**src/rtl/rv_ifetch_pkg.sv**
```systemverilog
// Shared types and constants for the rv_ifetch instruction fetch stage.
package rv_ifetch_pkg;

    localparam logic [31:0] NOP_INSTR = 32'h0000_0013;

    typedef struct packed {
        logic [31:0] pc;
        logic [31:0] instr;
    } t_fetch_entry;

    typedef struct packed {
        logic        valid;
        logic [31:0] pc;
    } t_redirect;

    function automatic logic [31:0] word_align(input logic [31:0] addr);
        return {addr[31:2], 2'b00};
    endfunction

endpackage

```
**src/rtl/rv_fetch_queue.sv**
```systemverilog
// Small synchronous FIFO of {pc, instr} entries between imem response and decode.
// Head reads as {0, NOP} when empty so the fetch outputs stay defined.
module rv_fetch_queue
    import rv_ifetch_pkg::*;
#(
    parameter int DEPTH = 2,
    localparam int PTR_W = (DEPTH > 1) ? $clog2(DEPTH) : 1,
    localparam int CNT_W = $clog2(DEPTH + 1)
) (
    input  logic             clk,
    input  logic             rst_n,
    input  logic             push,
    input  t_fetch_entry     push_data,
    input  logic             pop,
    input  logic             flush,
    output logic [CNT_W-1:0] count,
    output t_fetch_entry     head,
    output logic             empty,
    output logic             full
);

    t_fetch_entry     mem_q [DEPTH];
    t_fetch_entry     mem_d [DEPTH];
    logic [PTR_W-1:0] wr_ptr_q, wr_ptr_d;
    logic [PTR_W-1:0] rd_ptr_q, rd_ptr_d;
    logic [CNT_W-1:0] count_q, count_d;
    logic             do_push;
    logic             do_pop;

    function automatic logic [PTR_W-1:0] ptr_inc(input logic [PTR_W-1:0] p);
        return (p == PTR_W'(DEPTH - 1)) ? '0 : p + PTR_W'(1);
    endfunction

    assign empty   = (count_q == '0);
    assign full    = (count_q == CNT_W'(DEPTH));
    assign count   = count_q;
    assign do_pop  = pop & ~empty;
    assign do_push = push & (~full | do_pop);

    always_comb begin
        head = mem_q[rd_ptr_q];
        if (empty) begin
            head.pc    = '0;
            head.instr = NOP_INSTR;
        end
    end

    always_comb begin
        mem_d    = mem_q;
        wr_ptr_d = wr_ptr_q;
        rd_ptr_d = rd_ptr_q;
        count_d  = count_q;
        if (flush) begin
            wr_ptr_d = '0;
            rd_ptr_d = '0;
            count_d  = '0;
        end else begin
            if (do_push) begin
                mem_d[wr_ptr_q] = push_data;
                wr_ptr_d        = ptr_inc(wr_ptr_q);
            end
            if (do_pop) begin
                rd_ptr_d = ptr_inc(rd_ptr_q);
            end
            case ({do_push, do_pop})
                2'b10:   count_d = count_q + CNT_W'(1);
                2'b01:   count_d = count_q - CNT_W'(1);
                default: count_d = count_q;
            endcase
        end
    end

    always_ff @(posedge clk or negedge rst_n) begin
        if (!rst_n) begin
            wr_ptr_q <= '0;
            rd_ptr_q <= '0;
            count_q  <= '0;
        end else begin
            wr_ptr_q <= wr_ptr_d;
            rd_ptr_q <= rd_ptr_d;
            count_q  <= count_d;
        end
    end

    // Storage holds data only; validity is tracked by count_q.
    always_ff @(posedge clk) begin
        mem_q <= mem_d;
    end

endmodule

```
**src/rtl/rv_ifetch.sv**
```systemverilog
// RISC-V instruction fetch stage: PC, imem issue, in-flight kill and fetch queue.
// Optional performance counters are enabled with the IFETCH_PERF_CNT_EN macro.
module rv_ifetch
    import rv_ifetch_pkg::*;
#(
    parameter logic [31:0] RESET_PC    = 32'h0000_0000,
    parameter int          QUEUE_DEPTH = 2
) (
    input  logic        clk,
    input  logic        rst_n,
    output logic        imem_req,
    output logic [31:0] imem_addr,
    input  logic [31:0] imem_rd_data,
    input  logic        redirect_valid,
    input  logic [31:0] redirect_pc,
    input  logic        dec_ready,
    output logic        if_valid,
    output logic [31:0] if_pc,
    output logic [31:0] if_instr
`ifdef IFETCH_PERF_CNT_EN
    ,
    output logic [31:0] perf_fetch_cnt,
    output logic [31:0] perf_stall_cnt
`endif
);

    localparam int CNT_W = $clog2(QUEUE_DEPTH + 1);
    localparam int OCC_W = CNT_W + 1;

    t_redirect        redir;
    logic [31:0]      pc_q, pc_d;
    logic [31:0]      req_pc_q, req_pc_d;
    logic             inflight_q, inflight_d;
    logic             q_push, q_pop, q_empty, q_full;
    logic [CNT_W-1:0] q_count;
    t_fetch_entry     q_head, q_push_data;
    logic [OCC_W-1:0] occ;

    assign redir.valid = redirect_valid;
    assign redir.pc    = word_align(redirect_pc);

    // A redirect kills the response returning in the same cycle.
    assign q_push            = inflight_q & ~redir.valid;
    assign q_pop             = if_valid & dec_ready;
    assign q_push_data.pc    = req_pc_q;
    assign q_push_data.instr = imem_rd_data;

    assign if_valid = ~q_empty;
    assign if_pc    = q_head.pc;
    assign if_instr = q_head.instr;

    // Slots that will be occupied once the outstanding response lands.
    assign occ = OCC_W'(q_count) - OCC_W'(q_pop) + OCC_W'(inflight_q);

    always_comb begin
        pc_d       = pc_q;
        req_pc_d   = req_pc_q;
        inflight_d = 1'b0;
        imem_req   = 1'b0;
        imem_addr  = pc_q;
        if (rst_n) begin
            if (redir.valid) begin
                imem_req   = 1'b1;
                imem_addr  = redir.pc;
                pc_d       = redir.pc + 32'd4;
                req_pc_d   = redir.pc;
                inflight_d = 1'b1;
            end else if (occ < OCC_W'(QUEUE_DEPTH)) begin
                imem_req   = 1'b1;
                pc_d       = pc_q + 32'd4;
                req_pc_d   = pc_q;
                inflight_d = 1'b1;
            end
        end
    end

    always_ff @(posedge clk or negedge rst_n) begin
        if (!rst_n) begin
            pc_q       <= RESET_PC;
            inflight_q <= 1'b0;
        end else begin
            pc_q       <= pc_d;
            inflight_q <= inflight_d;
        end
    end

    always_ff @(posedge clk) begin
        req_pc_q <= req_pc_d;
    end

    rv_fetch_queue #(
        .DEPTH (QUEUE_DEPTH)
    ) u_queue (
        .clk       (clk),
        .rst_n     (rst_n),
        .push      (q_push),
        .push_data (q_push_data),
        .pop       (q_pop),
        .flush     (redir.valid),
        .count     (q_count),
        .head      (q_head),
        .empty     (q_empty),
        .full      (q_full)
    );

    a_no_overflow : assert property (@(posedge clk) disable iff (!rst_n)
        !(q_push && q_full && !q_pop))
        else $error("rv_ifetch: fetch queue overflow");

`ifdef IFETCH_PERF_CNT_EN
    logic [31:0] fetch_cnt_q, fetch_cnt_d;
    logic [31:0] stall_cnt_q, stall_cnt_d;

    function automatic logic [31:0] sat_inc(input logic [31:0] v, input logic en);
        return (en && (v != 32'hFFFF_FFFF)) ? v + 32'd1 : v;
    endfunction

    always_comb begin
        fetch_cnt_d = sat_inc(fetch_cnt_q, q_pop);
        stall_cnt_d = sat_inc(stall_cnt_q, if_valid & ~dec_ready);
    end

    always_ff @(posedge clk or negedge rst_n) begin
        if (!rst_n) begin
            fetch_cnt_q <= '0;
            stall_cnt_q <= '0;
        end else begin
            fetch_cnt_q <= fetch_cnt_d;
            stall_cnt_q <= stall_cnt_d;
        end
    end

    assign perf_fetch_cnt = fetch_cnt_q;
    assign perf_stall_cnt = stall_cnt_q;
`endif

endmodule

```
**config.mk**
```make
export PLATFORM = ihp-sg13g2
export DESIGN_NAME = rv_ifetch
export DESIGN_NICKNAME = d
export VERILOG_FILES = /design/src/rtl/rv_ifetch_pkg.sv /design/src/rtl/rv_fetch_queue.sv /design/src/rtl/rv_ifetch.sv
export SDC_FILE = /design/constraint.sdc
export NUM_CORES = 1
export LEC_CHECK = 0
export ABC_CLOCK_PERIOD_IN_PS = 1700
export BUFFER_PORTS_ARGS = -buffer_cell sg13g2_buf_1
export CORE_MARGIN = 20
export CORE_UTILIZATION = 30
export CTS_CLUSTER_DIAMETER = 120
export CTS_CLUSTER_SIZE = 7
export DETAILED_ROUTE_END_ITERATION = 6
export GPL_TIMING_DRIVEN = 0
export PLACE_DENSITY_LB_ADDON = 0.08
export SKIP_LAST_GASP = 1
export SYNTH_ARGS = -nofsm -noshare
export SYNTH_HDL_FRONTEND = slang
export SYNTH_HIERARCHICAL = 1
export SYNTH_SLANG_ARGS = --single-unit
export TNS_END_PERCENT = 20
```
**constraint.sdc**
```tcl
create_clock -name clk -period 1.7 [get_ports clk]
set_input_delay 0.085 -clock clk [delete_from_list [all_inputs] [get_ports clk]]
set_output_delay 0.085 -clock clk [all_outputs]
set_load 0.01 [all_outputs]
```
Yosys cells after proc, flatten, opt, wreduce, memory -nomap -nowiden. Index checks and enable logic that the tools add are counted.

Register bits after elaboration: 197. Word-level logic and storage cells: 68.

Multiplexer cells: 24. Order comparisons: 4. Reduce and logical (&&, ||, !) cells: 8. Eq/ne operators: 3. Add/subtract/negate cells: 8. Bitwise operators: 10.

Operators with widths (number): 64-bit 2-to-1 mux (5); 32-bit 2-to-1 mux (6); 128-bit bitwise mux (1); 32-bit by 3-bit adder with 32-bit output, second input constant (2); 64-bit demux with 1-bit select (1); 1-bit 2-to-1 mux (9); 2-bit nonzero test (3); 1-bit bitwise AND (4); 2-bit equality test, second input constant (2); 2-bit greater-or-equal comparator, second input constant (2); 1-bit inverter with 2-bit output (2); 2-bit case mux with 2 select lines (1); 2-bit AND reduction (2); 3-bit by 1-bit adder with 3-bit output (1); 3-bit by 2-bit < comparator with 1-bit output, second input constant (1); 1-bit inverter (3); 3-bit nonzero test (1); 2-bit by 1-bit subtractor with 3-bit output (1); 1-bit adder, second input constant (2); 2-bit by 1-bit adder with 2-bit output, second input constant (1); 2-bit by 1-bit equality test with 1-bit output, second input constant (1); 2-bit zero test (1); 2-bit by 1-bit < comparator with 1-bit output, second input constant (1); 2-bit 2-to-1 mux (1); 3 further kinds (3).

Depth between registers and ports, before layout. Gate-level depths: netlist (run 1).

Depth in word-level cells: 9. Mapped depth: 15. Gate-level depth less buffers: 10.

By module. The synthesis (run 1) kept the hierarchy.

Modules (own cells, without submodules): rv_fetch_queue (area an instance 11287.4 um^2, cells an instance 512, instances 1); rv_ifetch (area an instance 7353.3 um^2, cells an instance 493, instances 1).

Worst setup path before layout (run 1). No wires, ideal clock.

Path kind: register -> register. Start point: register u_queue.count_q[1] (netlist: u_queue/count[1]). End point: register req_pc_q[19]. Path buffers: 5. Cell stages (with the launch flop): 14. Slack: 13 ps. Library setup time: 122 ps. Data arrival time: 1565 ps. Period minus slack after synthesis: 1687 ps. Required time: 1578 ps. Cells stage by stage: dfrbpq_1 > buf_4 > nor2_1 > buf_1 > nand2b_1 > inv_1 > nor2_1 > or3_1 > buf_2 > and2_1 > buf_2 > inv_1 > buf_1 > mux2_1.

Word-level cells in the longest chain between the ends: 8.

RTL lines: start: declaration (line rv_fetch_queue.sv:26) `logic [CNT_W-1:0] count_q, count_d;`; start signal: assignment (line rv_fetch_queue.sv:81) `count_q <= count_d;`; 2-bit zero test (line rv_fetch_queue.sv:34) `assign empty = (count_q == '0);`; named net q_empty (line rv_ifetch.sv:34) `logic q_push, q_pop, q_empty, q_full;`; 1-bit inverter (line rv_ifetch.sv:48) `assign if_valid = ~q_empty;`; 1-bit bitwise AND (line rv_ifetch.sv:44) `assign q_pop = if_valid & dec_ready;`; named net q_pop (line rv_ifetch.sv:34); 2-bit by 1-bit subtractor with 3-bit output (line rv_ifetch.sv:53) `assign occ = OCC_W'(q_count) - OCC_W'(q_pop) + OCC_W'(inflight_q);`; 3-bit by 1-bit adder with 3-bit output (line rv_ifetch.sv:53); 3-bit by 2-bit < comparator with 1-bit output (line rv_ifetch.sv:68) `end else if (occ < OCC_W'(QUEUE_DEPTH)) begin`; 2-bit nonzero test (no source line); 2-bit AND reduction (no source line); end signal: assignment (line rv_ifetch.sv:88) `req_pc_q <= req_pc_d;`; end: declaration (line rv_ifetch.sv:32) `logic [31:0] req_pc_q, req_pc_d;`.

The timed path passes the listed nets, and every way through them passes these cells. A chain may end at the register's enable or synchronous reset.

Final worst setup path (run 1).
Start point: input port redirect_valid. End point: register u_queue/mem_q[7] (netlist bit).

Word-level cells in the longest chain between the ends: 4.

RTL lines: start: declaration (line rv_ifetch.sv:14) `input logic redirect_valid,`; 1-bit inverter (no source line); 1-bit bitwise AND (line rv_ifetch.sv:43) `assign q_push = inflight_q & ~redir.valid;`; named net q_push (line rv_ifetch.sv:34); 1-bit bitwise AND (line rv_fetch_queue.sv:38) `assign do_push = push & (~full | do_pop);`; 2-bit AND reduction (no source line); end signal: assignment (line rv_fetch_queue.sv:87) `mem_q <= mem_d;`; end: declaration (line rv_fetch_queue.sv:22) `t_fetch_entry mem_q [DEPTH];`.

The timed path passes the listed nets, and every way through them passes these cells.

==> results of run 1 <==
-- state kept, by name (all words and copies together) (netlist names) --
signal	cells
u_queue/mem_q	128
pc_q	30
req_pc_q	30
u_queue/count	2
inflight_q	1
u_queue/rd_ptr_q	1
u_queue/wr_ptr_q	1
-- cells in the final DEF, fill, tap and decap left out, drive strengths merged, types with 16 or more instances in the layout --
cell,instances
mux2,162
nor2,28
nor2b,18
a21oi,100
nor3,16
dlygate4sd3,49
and2,19
dfrbpq,193
buf,397
o21ai,66
inv,17
nand3,17
nand2b,72
tiehi,158
nand2,124
-- routing by layer --
| layer | GRT usage | wire (um) | vias up |
|---|---|---|---|
| Metal1 | - | - | 4536 |
| Metal3 | 0.138 | 24000 | 98 |
| Metal4 | 0 | 798 | 0 |
| Metal2 | 0.181 | 25400 | 3905 |
| Metal5 | 0 | 0 | - |
-- worst min path at each step --
stage                           startpoint                          end  slack (ns)  cells past startpoint
floorplan                            rst_n         inflight_q$_DFF_PN0_        0.18                      0
global placement    req_pc_q[10]$_DFFE_PP_       req_pc_q[10]$_DFFE_PP_        0.29                      2
detailed placement        imem_rd_data[18]  u_queue/mem_q[82]$_DFFE_PP_        0.29                      2
CTS                         redirect_pc[6]        req_pc_q[6]$_DFFE_PP_       0.005                      3
global route                redirect_pc[6]        req_pc_q[6]$_DFFE_PP_       0.002                      3
finish                     redirect_pc[24]       req_pc_q[24]$_DFFE_PP_        0.03                      3
-- tightest hold or removal path, delay by kind of cell --
family / cells / cell delay, ns
buffers and inverters: 1 / 0.11
AO/OA/AOI/OAI: 2 / 0.18
-- power by group through the flow --
stage	Clock, mW	Sequential [mW]	Combinational (mW)
global placement	0	8.85	2.36
CTS	4.35	8.81	2.77
global route	4.54	8.95	3.06
finish	4.26	8.80	2.76
floorplan	0	8.63	1.71
detailed placement	0	8.87	2.45
-- through the flow --
stage,std cells,cell area (um^2),setup TNS (ns)
floorplan,1165,19800,0
global placement,1324,21000,-139.94
detailed placement,1394,21500,-407.67
CTS,1527,25400,-9.03
global route,1532,25500,-2.09
finish,1532,25500,0
-- area by class of cell --
type                       instances  area (um^2)
clock inverter                     1         5.44
timing repair buffer             324         3890
clock buffer                      49         1500
inverter                          16         94.3
tie                              164         1190
multi-input combinational        712         8130
sequential                       193         9470
fill                            3733        35600
buffer                            73         1250
-- what timing repair did --
action	in CTS	in global routing
pin swaps	7	9
setup endpoints to repair	282	254
hold endpoints to repair	78	5
gates resized for setup	187	51
setup buffers	41	13
hold buffers	48	1
==> flow_metrics.tcl, run 1 <==
set metrics [dict create \
    row_count 65 \
    final_util 0.418 \
    clk_latency_ns 0.38 \
    crit_top_cell "buf_16" \
    area_delta_synth_final_pct 37.0 \
    vias_per_cell 5.57 \
    diodes 0 \
    io_pins 166 \
    setup_viol 0 \
    critPathArrivalTime_ns 1.90 \
    io_buffer_count 159 \
    setup.worst_path.end_class "flip-flop" \
    r2r_cells 17 \
    drcViolationCount 0 \
    wirelength_mm 50.3 \
    hold_viol 0 \
    slowest_stage "mux2_1" \
    cts_tree "done" \
    status "finished, violations left" \
    failed_checks "max-fanout violations" \
    internal_power_mw 12.5 \
    grt_pass1_wl_mm 72.8 \
    path_depth 21 \
    cellPowerDensity_nw_per_um2 620 \
    hold_class "primary input to flip-flop" \
    hold-worst-slack_ns 0.0263 \
    cts_num_sinks 193 \
    cts_root_buffer "buf_8" \
    drive_gt1_frac 0.129 \
    initial_utilization 0.305 \
    setup_ws_ns 0.0551 \
    peakVddDrop_v 0.0140 \
    synth_warnings 4 \
    fanout_violations 1 \
    combPwrFrac 0.175 \
    cts_buffers 49 \
    finalWeightedCongestion 0.535 \
    coreArea_um2 61100 \
    cts_max_level 5 \
    fin_crit_sh 0.968 \
    power_mw 15.8 \
    grt_use_total 0.0789 \
    r2r_end "pc_q[3]$_DFFE_PN0P_" \
    clk_transition_reported_paths_ns 0.03 \
    crit_end "u_queue/mem_q[7]$_DFFE_PP_" \
    r2r_slack_ns 0.08 \
    crit_family "buffers and inverters" \
    pwr-share-seq 0.556 \
    fin_nets 1601 \
    maxCapViolCount 0 \
    place_ws_ns -2.55 \
    vias 8539 \
    overflow 0 \
    synthCells 1004 \
    max_stage_delay_ns 0.16 \
    cp-startpoint "redirect_valid" \
    net-switching-power_mw 3.28 \
    dieArea_um2 83700 \
    first_pass_iters 4 \
    grt_pass1_vias 9149 \
    fin_crit_ns 1.64 \
    fmax_ghz 0.608 \
    critical_path_class "primary input to flip-flop" \
    clkPwrFrac 0.269 \
    synth_area_per_cell_um2 18.6 \
    crit_buf_inv 17 \
    drt_iter0_markers 427 \
    die_x_um 289 \
    leakage_nw 2410 \
    rsz0062_at_grt "true" \
    netlist_area_um2 18600 \
    worstPathCellList "buf_4, buf_16, buf_16, buf_16, buf_8, buf_16, buf_16, buf_16, buf_8, buf_16, buf_16, buf_16, nor2b_2, o21ai_1, buf_1, nor3_2, buf_8, buf_16, buf_8, buf_8, mux2_1" \
    r2r_start "u_queue/count[0]$_DFFE_PN0P_" \
    startpoint_type "primary input" \
    antenna_found_initial 0 \
    detailed_place_hpwl_mm 39.3 \
    taps 0 \
    p_sw_frac 0.207 \
    required_ns 1.96 \
    clockBufferDepth 3 \
    worst_pin_slew_ns 0.305 \
    routedWlPerCell_um 32.8 \
    cp_max_fo 8 \
    slew_viol_final 0 \
    finClkSkew_ns 0.00659 \
    slew-limit-headroom 0.878 \
    die_h_um 289 \
    ant_nets 0 \
    grt_max_degree 17 \
]
No activity file was read; power rests on OpenSTA's default activity.
==> run 2, diff against run 1 <==
--- a/config.mk
+++ b/config.mk
@@ -8,7 +8,7 @@
 export ABC_CLOCK_PERIOD_IN_PS = 1700
 export BUFFER_PORTS_ARGS = -buffer_cell sg13g2_buf_1
 export CORE_MARGIN = 20
-export CORE_UTILIZATION = 30
+export CORE_UTILIZATION = 51
 export CTS_CLUSTER_DIAMETER = 120
 export CTS_CLUSTER_SIZE = 7
 export DETAILED_ROUTE_END_ITERATION = 6
==> constraint.sdc (replaced) <==
create_clock -name clk -period 1.7 [get_ports clk]
set_input_delay 0.17 -clock clk [delete_from_list [all_inputs] [get_ports clk]]
set_output_delay 0.17 -clock clk [all_outputs]
set_load 0.01 [all_outputs]
==> flow_metrics.tcl, run 2 (synthesis gave the netlist of run 1 again) <==
set metrics [dict create \
    grt_max_degree 17 \
    fin_crit_sh 1.00 \
    first_pass_iters 5 \
    final_util 0.722 \
    cts_root_buffer "buf_8" \
    cp_max_fo 8 \
    initial_utilization 0.528 \
    multi_input_area_um2 8110 \
    ant_nets 0 \
    die_h_um 231 \
    routedWlPerCell_um 31.2 \
    diodes 0 \
    antenna_found_initial 0 \
    wirelength_mm 47.5 \
    row_count 49 \
    detailed_place_hpwl_mm 35.5 \
    slew_viol_final 0 \
    drcViolationCount 0 \
    regMostFlops "u_queue/mem_q" \
    fin_nets 1591 \
    maxCapViolCount 0 \
    failed_checks "max-fanout violations, negative setup slack" \
    setup.worst_path.end_class "output pin" \
    cts_buffers 49 \
    vias_per_cell 5.93 \
    reg_top3 "u_queue/mem_q (128), pc_q (30), req_pc_q (30)" \
    clockBufferDepth 3 \
    final_common_cell "buf_1" \
    coreArea_um2 35300 \
    grt_use_total 0.116 \
    hold-worst-slack_ns 0.0260 \
    taps 0 \
    min_from "imem_rd_data[22]" \
    grt_pass1_wl_mm 70.3 \
    worstPathCellList "buf_8, buf_16, buf_16, buf_16, buf_16, buf_1, inv_1, buf_1, buf_2, a21oi_1, a21oi_1, buf_1" \
    drt_iter0_markers 632 \
    rsz0062_at_grt "true" \
    slowest_stage "buf_1" \
    largest_reg_flops 128 \
    hold_viol 0 \
    vias 9029 \
    slew-limit-headroom 0.877 \
    io_buffer_count 159 \
    fin_crit_ns 1.71 \
    drive_gt1_frac 0.127 \
    critPathArrivalTime_ns 1.54 \
    die_x_um 231 \
    area_delta_synth_final_pct 36.8 \
    overflow 0 \
    max_stage_delay_ns 0.18 \
    fanout_violations 1 \
    clk_latency_ns 0.38 \
    cellPowerDensity_nw_per_um2 622 \
    regArea_um2 9460 \
    status "finished, violations left" \
    critical_path_class "primary input to output pin" \
    grt_pass1_vias 9276 \
    crit_top_cell "buf_16" \
    final_cell_mix "buf_1, dfrbpq_1, mux2_1" \
    peakVddDrop_v 0.0113 \
    fmax_ghz 0.586 \
    finalWeightedCongestion 0.572 \
    finClkSkew_ns 0.0126 \
    setup_ws_ns -0.00700 \
    setup_viol 1 \
    clk_transition_reported_paths_ns 0.03 \
    dieArea_um2 53400 \
    startpoint_type "primary input" \
    r2r_start "pc_q[3]$_DFFE_PN0P_" \
    cts_num_sinks 193 \
    leakage_nw 842 \
    cts_tree "done" \
    cp-startpoint "redirect_valid" \
    fillCellCount 1521 \
    cts_max_level 5 \
    io_pins 166 \
    hold_class "primary input to flip-flop" \
    worst_pin_slew_ns 0.309 \
    required_ns 1.53 \
]
-- run 2: per-layer routing --
| layer | global-route usage | routed length, um | share of wire |
|---|---|---|---|
| Metal2 | 0.287 | 24100 | 0.51 |
| Metal3 | 0.179 | 20300 | 0.43 |
| Metal4 | 0.0112 | 3070 | 0.065 |
| Metal5 | 0 | 37 | 0.00078 |
-- run 2: cell type report --
class | instances | share of cell area
Buffer | 74 | 0.0569
Clock buffer | 49 | 0.0590
Tie cell | 164 | 0.0467
Clock inverter | 1 | 0.000214
Timing Repair Buffer | 313 | 0.144
Sequential cell | 193 | 0.371
Inverter | 16 | 0.00370
Multi-Input combinational cell | 712 | 0.318
-- run 2: report_power, final --
group	switching, mW	internal [mW]
Combinational	1.25	1.55
Clock	1.42	2.80
Sequential	0.628	8.20
-- run 2: critical path, delay by kind of cell --
| family | cells | cell delay [ns] |
|---|---|---|
| AO/OA/AOI/OAI | 2 | 0.29 |
| buffers and inverters | 10 | 1.08 |
-- run 2: timing repair --
item | 4_1_cts | 5_1_grt
hold buffers | 30 | 0
endpoints found under the setup margin | 282 | 263
gates resized for setup | 163 | 82
setup buffers | 39 | 22
pin swaps | 6 | 11
endpoints found under the hold margin | 58 | 0
-- run 2: final timing paths --
kind	cells after the start	to	slack (ns)
hold / removal	2	u_queue/mem_q[22]$_DFFE_PP_	0.03
setup reg to reg	11	pc_q[25]$_DFFE_PN0P_	0.02
hold reg to reg	2	req_pc_q[13]$_DFFE_PP_	0.30
setup / recovery	12	imem_addr[11]	-0.007
min in group asynchronous	1	u_queue/rd_ptr_q$_DFFE_PN0P_	0.07
max in group asynchronous	3	pc_q[12]$_DFFE_PN0P_	0.98
-- run 2: metrics by stage --
| stage | std cells | TNS (ns) | setup WS [ns] | power (mW) | cell area, um^2 |
|---|---|---|---|---|---|
| floorplan | 1165 | 0 | 0.0134 | 10.3 | 19800 |
| global placement | 1324 | -136.28 | -1.01 | 11.1 | 21000 |
| detailed placement | 1395 | -373.61 | -2.30 | 11.3 | 21500 |
| CTS | 1511 | -22.23 | -0.228 | 15.8 | 25100 |
| global route | 1522 | -3.60 | -0.0770 | 16.5 | 25500 |
| finish | 1522 | -0.00700 | -0.00700 | 15.9 | 25500 |
==> run 3, diff against run 2 <==
--- a/config.mk
+++ b/config.mk
@@ -14,6 +14,7 @@
 export DETAILED_ROUTE_END_ITERATION = 6
 export GPL_TIMING_DRIVEN = 0
 export PLACE_DENSITY_LB_ADDON = 0.08
+export SETUP_SLACK_MARGIN = 0.05
 export SKIP_LAST_GASP = 1
 export SYNTH_ARGS = -nofsm -noshare
 export SYNTH_HDL_FRONTEND = slang
==> flow_metrics.tcl, run 3 (synthesis gave the netlist of run 1 again) <==
set metrics [dict create \
    startpoint_type "flip-flop" \
    setup_viol 59 \
    required_ns 1.53 \
    setup.worst_path.end_class "output pin" \
    worst_pin_slew_ns 0.329 \
    drcViolationCount 0 \
    final_common_cell "buf_1" \
    vias_per_cell 5.84 \
    fanout_violations 1 \
    cts_max_level 5 \
    regMostFlops "u_queue/mem_q" \
    cellPowerDensity_nw_per_um2 619 \
    wl_metal3_mm 21.6 \
    clk_latency_ns 0.38 \
    dieArea_um2 53400 \
    fmax_ghz 0.556 \
    status "finished, violations left" \
    io_pins 166 \
    drive_gt1_frac 0.131 \
    hold_viol 0 \
    finClkSkew_ns 0.00859 \
    area_delta_synth_final_pct 37.9 \
    failed_checks "max-fanout violations, negative setup slack" \
    diodes 0 \
    slew_viol_final 0 \
    rsz0062_at_grt "true" \
    grt_use_total 0.112 \
    final_util 0.728 \
    grt_pass1_wl_mm 68.0 \
    first_pass_iters 4 \
    critical_path_class "flip-flop to output pin" \
    fin_crit_sh 1.06 \
    routedWlPerCell_um 30.4 \
    overflow 0 \
    vias 8931 \
    dr_wl_metal4_mm 1.50 \
    taps 0 \
    hold_class "primary input to flip-flop" \
    hold-worst-slack_ns 0.0163 \
    clk_transition_reported_paths_ns 0.03 \
    multi_input_area_um2 8110 \
    grt_pass1_vias 8969 \
    place_area_um2 21500 \
    coreArea_um2 35300 \
    critPathArrivalTime_ns 1.63 \
    peakVddDrop_v 0.0143 \
    finalNonFillerCells 1530 \
    die_h_um 231 \
    cp_max_fo 5 \
    final_cell_mix "buf_1, dfrbpq_1, mux2_1" \
    reg_top3 "u_queue/mem_q (128), pc_q (30), req_pc_q (30)" \
    finalWeightedCongestion 0.546 \
    cts_tree "done" \
    slew-limit-headroom 0.869 \
    ant_nets 0 \
    fillCellCount 1492 \
    place_ws_ns -2.26 \
    regArea_um2 9460 \
    dp_cells 1395 \
    power_mw 15.9 \
    fin_nets 1599 \
    drt_iter0_markers 560 \
    clockBufferDepth 3 \
    setup_ws_ns -0.0995 \
    maxCapViolCount 0 \
    die_x_um 231 \
    cts_num_sinks 193 \
    fin_crit_ns 1.80 \
    row_count 49 \
    grt_max_degree 17 \
    detailed_place_hpwl_mm 34.4 \
    io_buffer_count 159 \
    cts_root_buffer "buf_8" \
    leakage_nw 840 \
    tns_ns -1.37 \
    wirelength_mm 46.6 \
    largest_reg_flops 128 \
    antenna_found_initial 0 \
    metal2_length_mm 23.4 \
    cts_buffers 49 \
    finalInstanceArea_um2 25700 \
    initial_utilization 0.528 \
]
## run 3: changes by cell type in the layout (fill, tap and decap cells not counted), sizes merged
cell,change
dlygate4sd3,-2
buf,+10
## run 3: repair_timing
item,CTS,global route
setup buffers,48,17
endpoints found under the setup margin,282,278
hold endpoints to repair,46,0
pin swaps,5,9
cloned,0,0
resized for setup,168,85
hold buffers,28,0
## run 3: path summary, 6_finish.rpt
check                                               end                         start  cells after the start  slack [ns]
min reg2reg                      req_pc_q[25]$_DFFE_PP_        req_pc_q[25]$_DFFE_PP_                      2        0.29
max in group asynchronous  u_queue/count[0]$_DFFE_PN0P_                         rst_n                      3        1.32
min in group asynchronous          pc_q[30]$_DFFE_PN0P_                         rst_n                      2        0.07
max reg2reg                      req_pc_q[17]$_DFFE_PP_  u_queue/count[1]$_DFFE_PN0P_                     17       -0.08
max                                            imem_req  u_queue/count[1]$_DFFE_PN0P_                     13        -0.1
min                         u_queue/mem_q[88]$_DFFE_PP_              imem_rd_data[24]                      2        0.02
## run 3: critical path, cell delays in order (launching register included)
cell      delay (ns)
dfrbpq_2        0.19
buf_8           0.07
nor2_2          0.04
buf_8           0.08
nand2b_2        0.12
nor4_2          0.12
buf_1           0.10
or3_1           0.10
buf_8           0.08
and2_1          0.10
buf_8           0.09
inv_8           0.03
buf_16          0.07
buf_16          0.07
## run 3: final cells by class
type                            instances  area share
Sequential cell                       193       0.368
Multi-Input combinational cell        712       0.316
Timing Repair Buffer                  316       0.147
Buffer                                 79      0.0604
Clock buffer                           49      0.0585
Tie cell                              164      0.0463
Inverter                               16     0.00395
Clock inverter                          1    0.000212
## run 3: layer usage
metal   vias up  part of all wire  global-route usage
Metal1     4538                 -                   -
Metal2     4138              0.50               0.267
Metal3      249              0.46               0.188
Metal4        6             0.032             0.00154
Metal5        -           0.00082                   0
## run 3: report_power, final
group	total, mW	switching [mW]	internal [mW]
combinational	2.84	1.24	1.60
sequential	8.82	0.624	8.20
clock	4.23	1.44	2.80
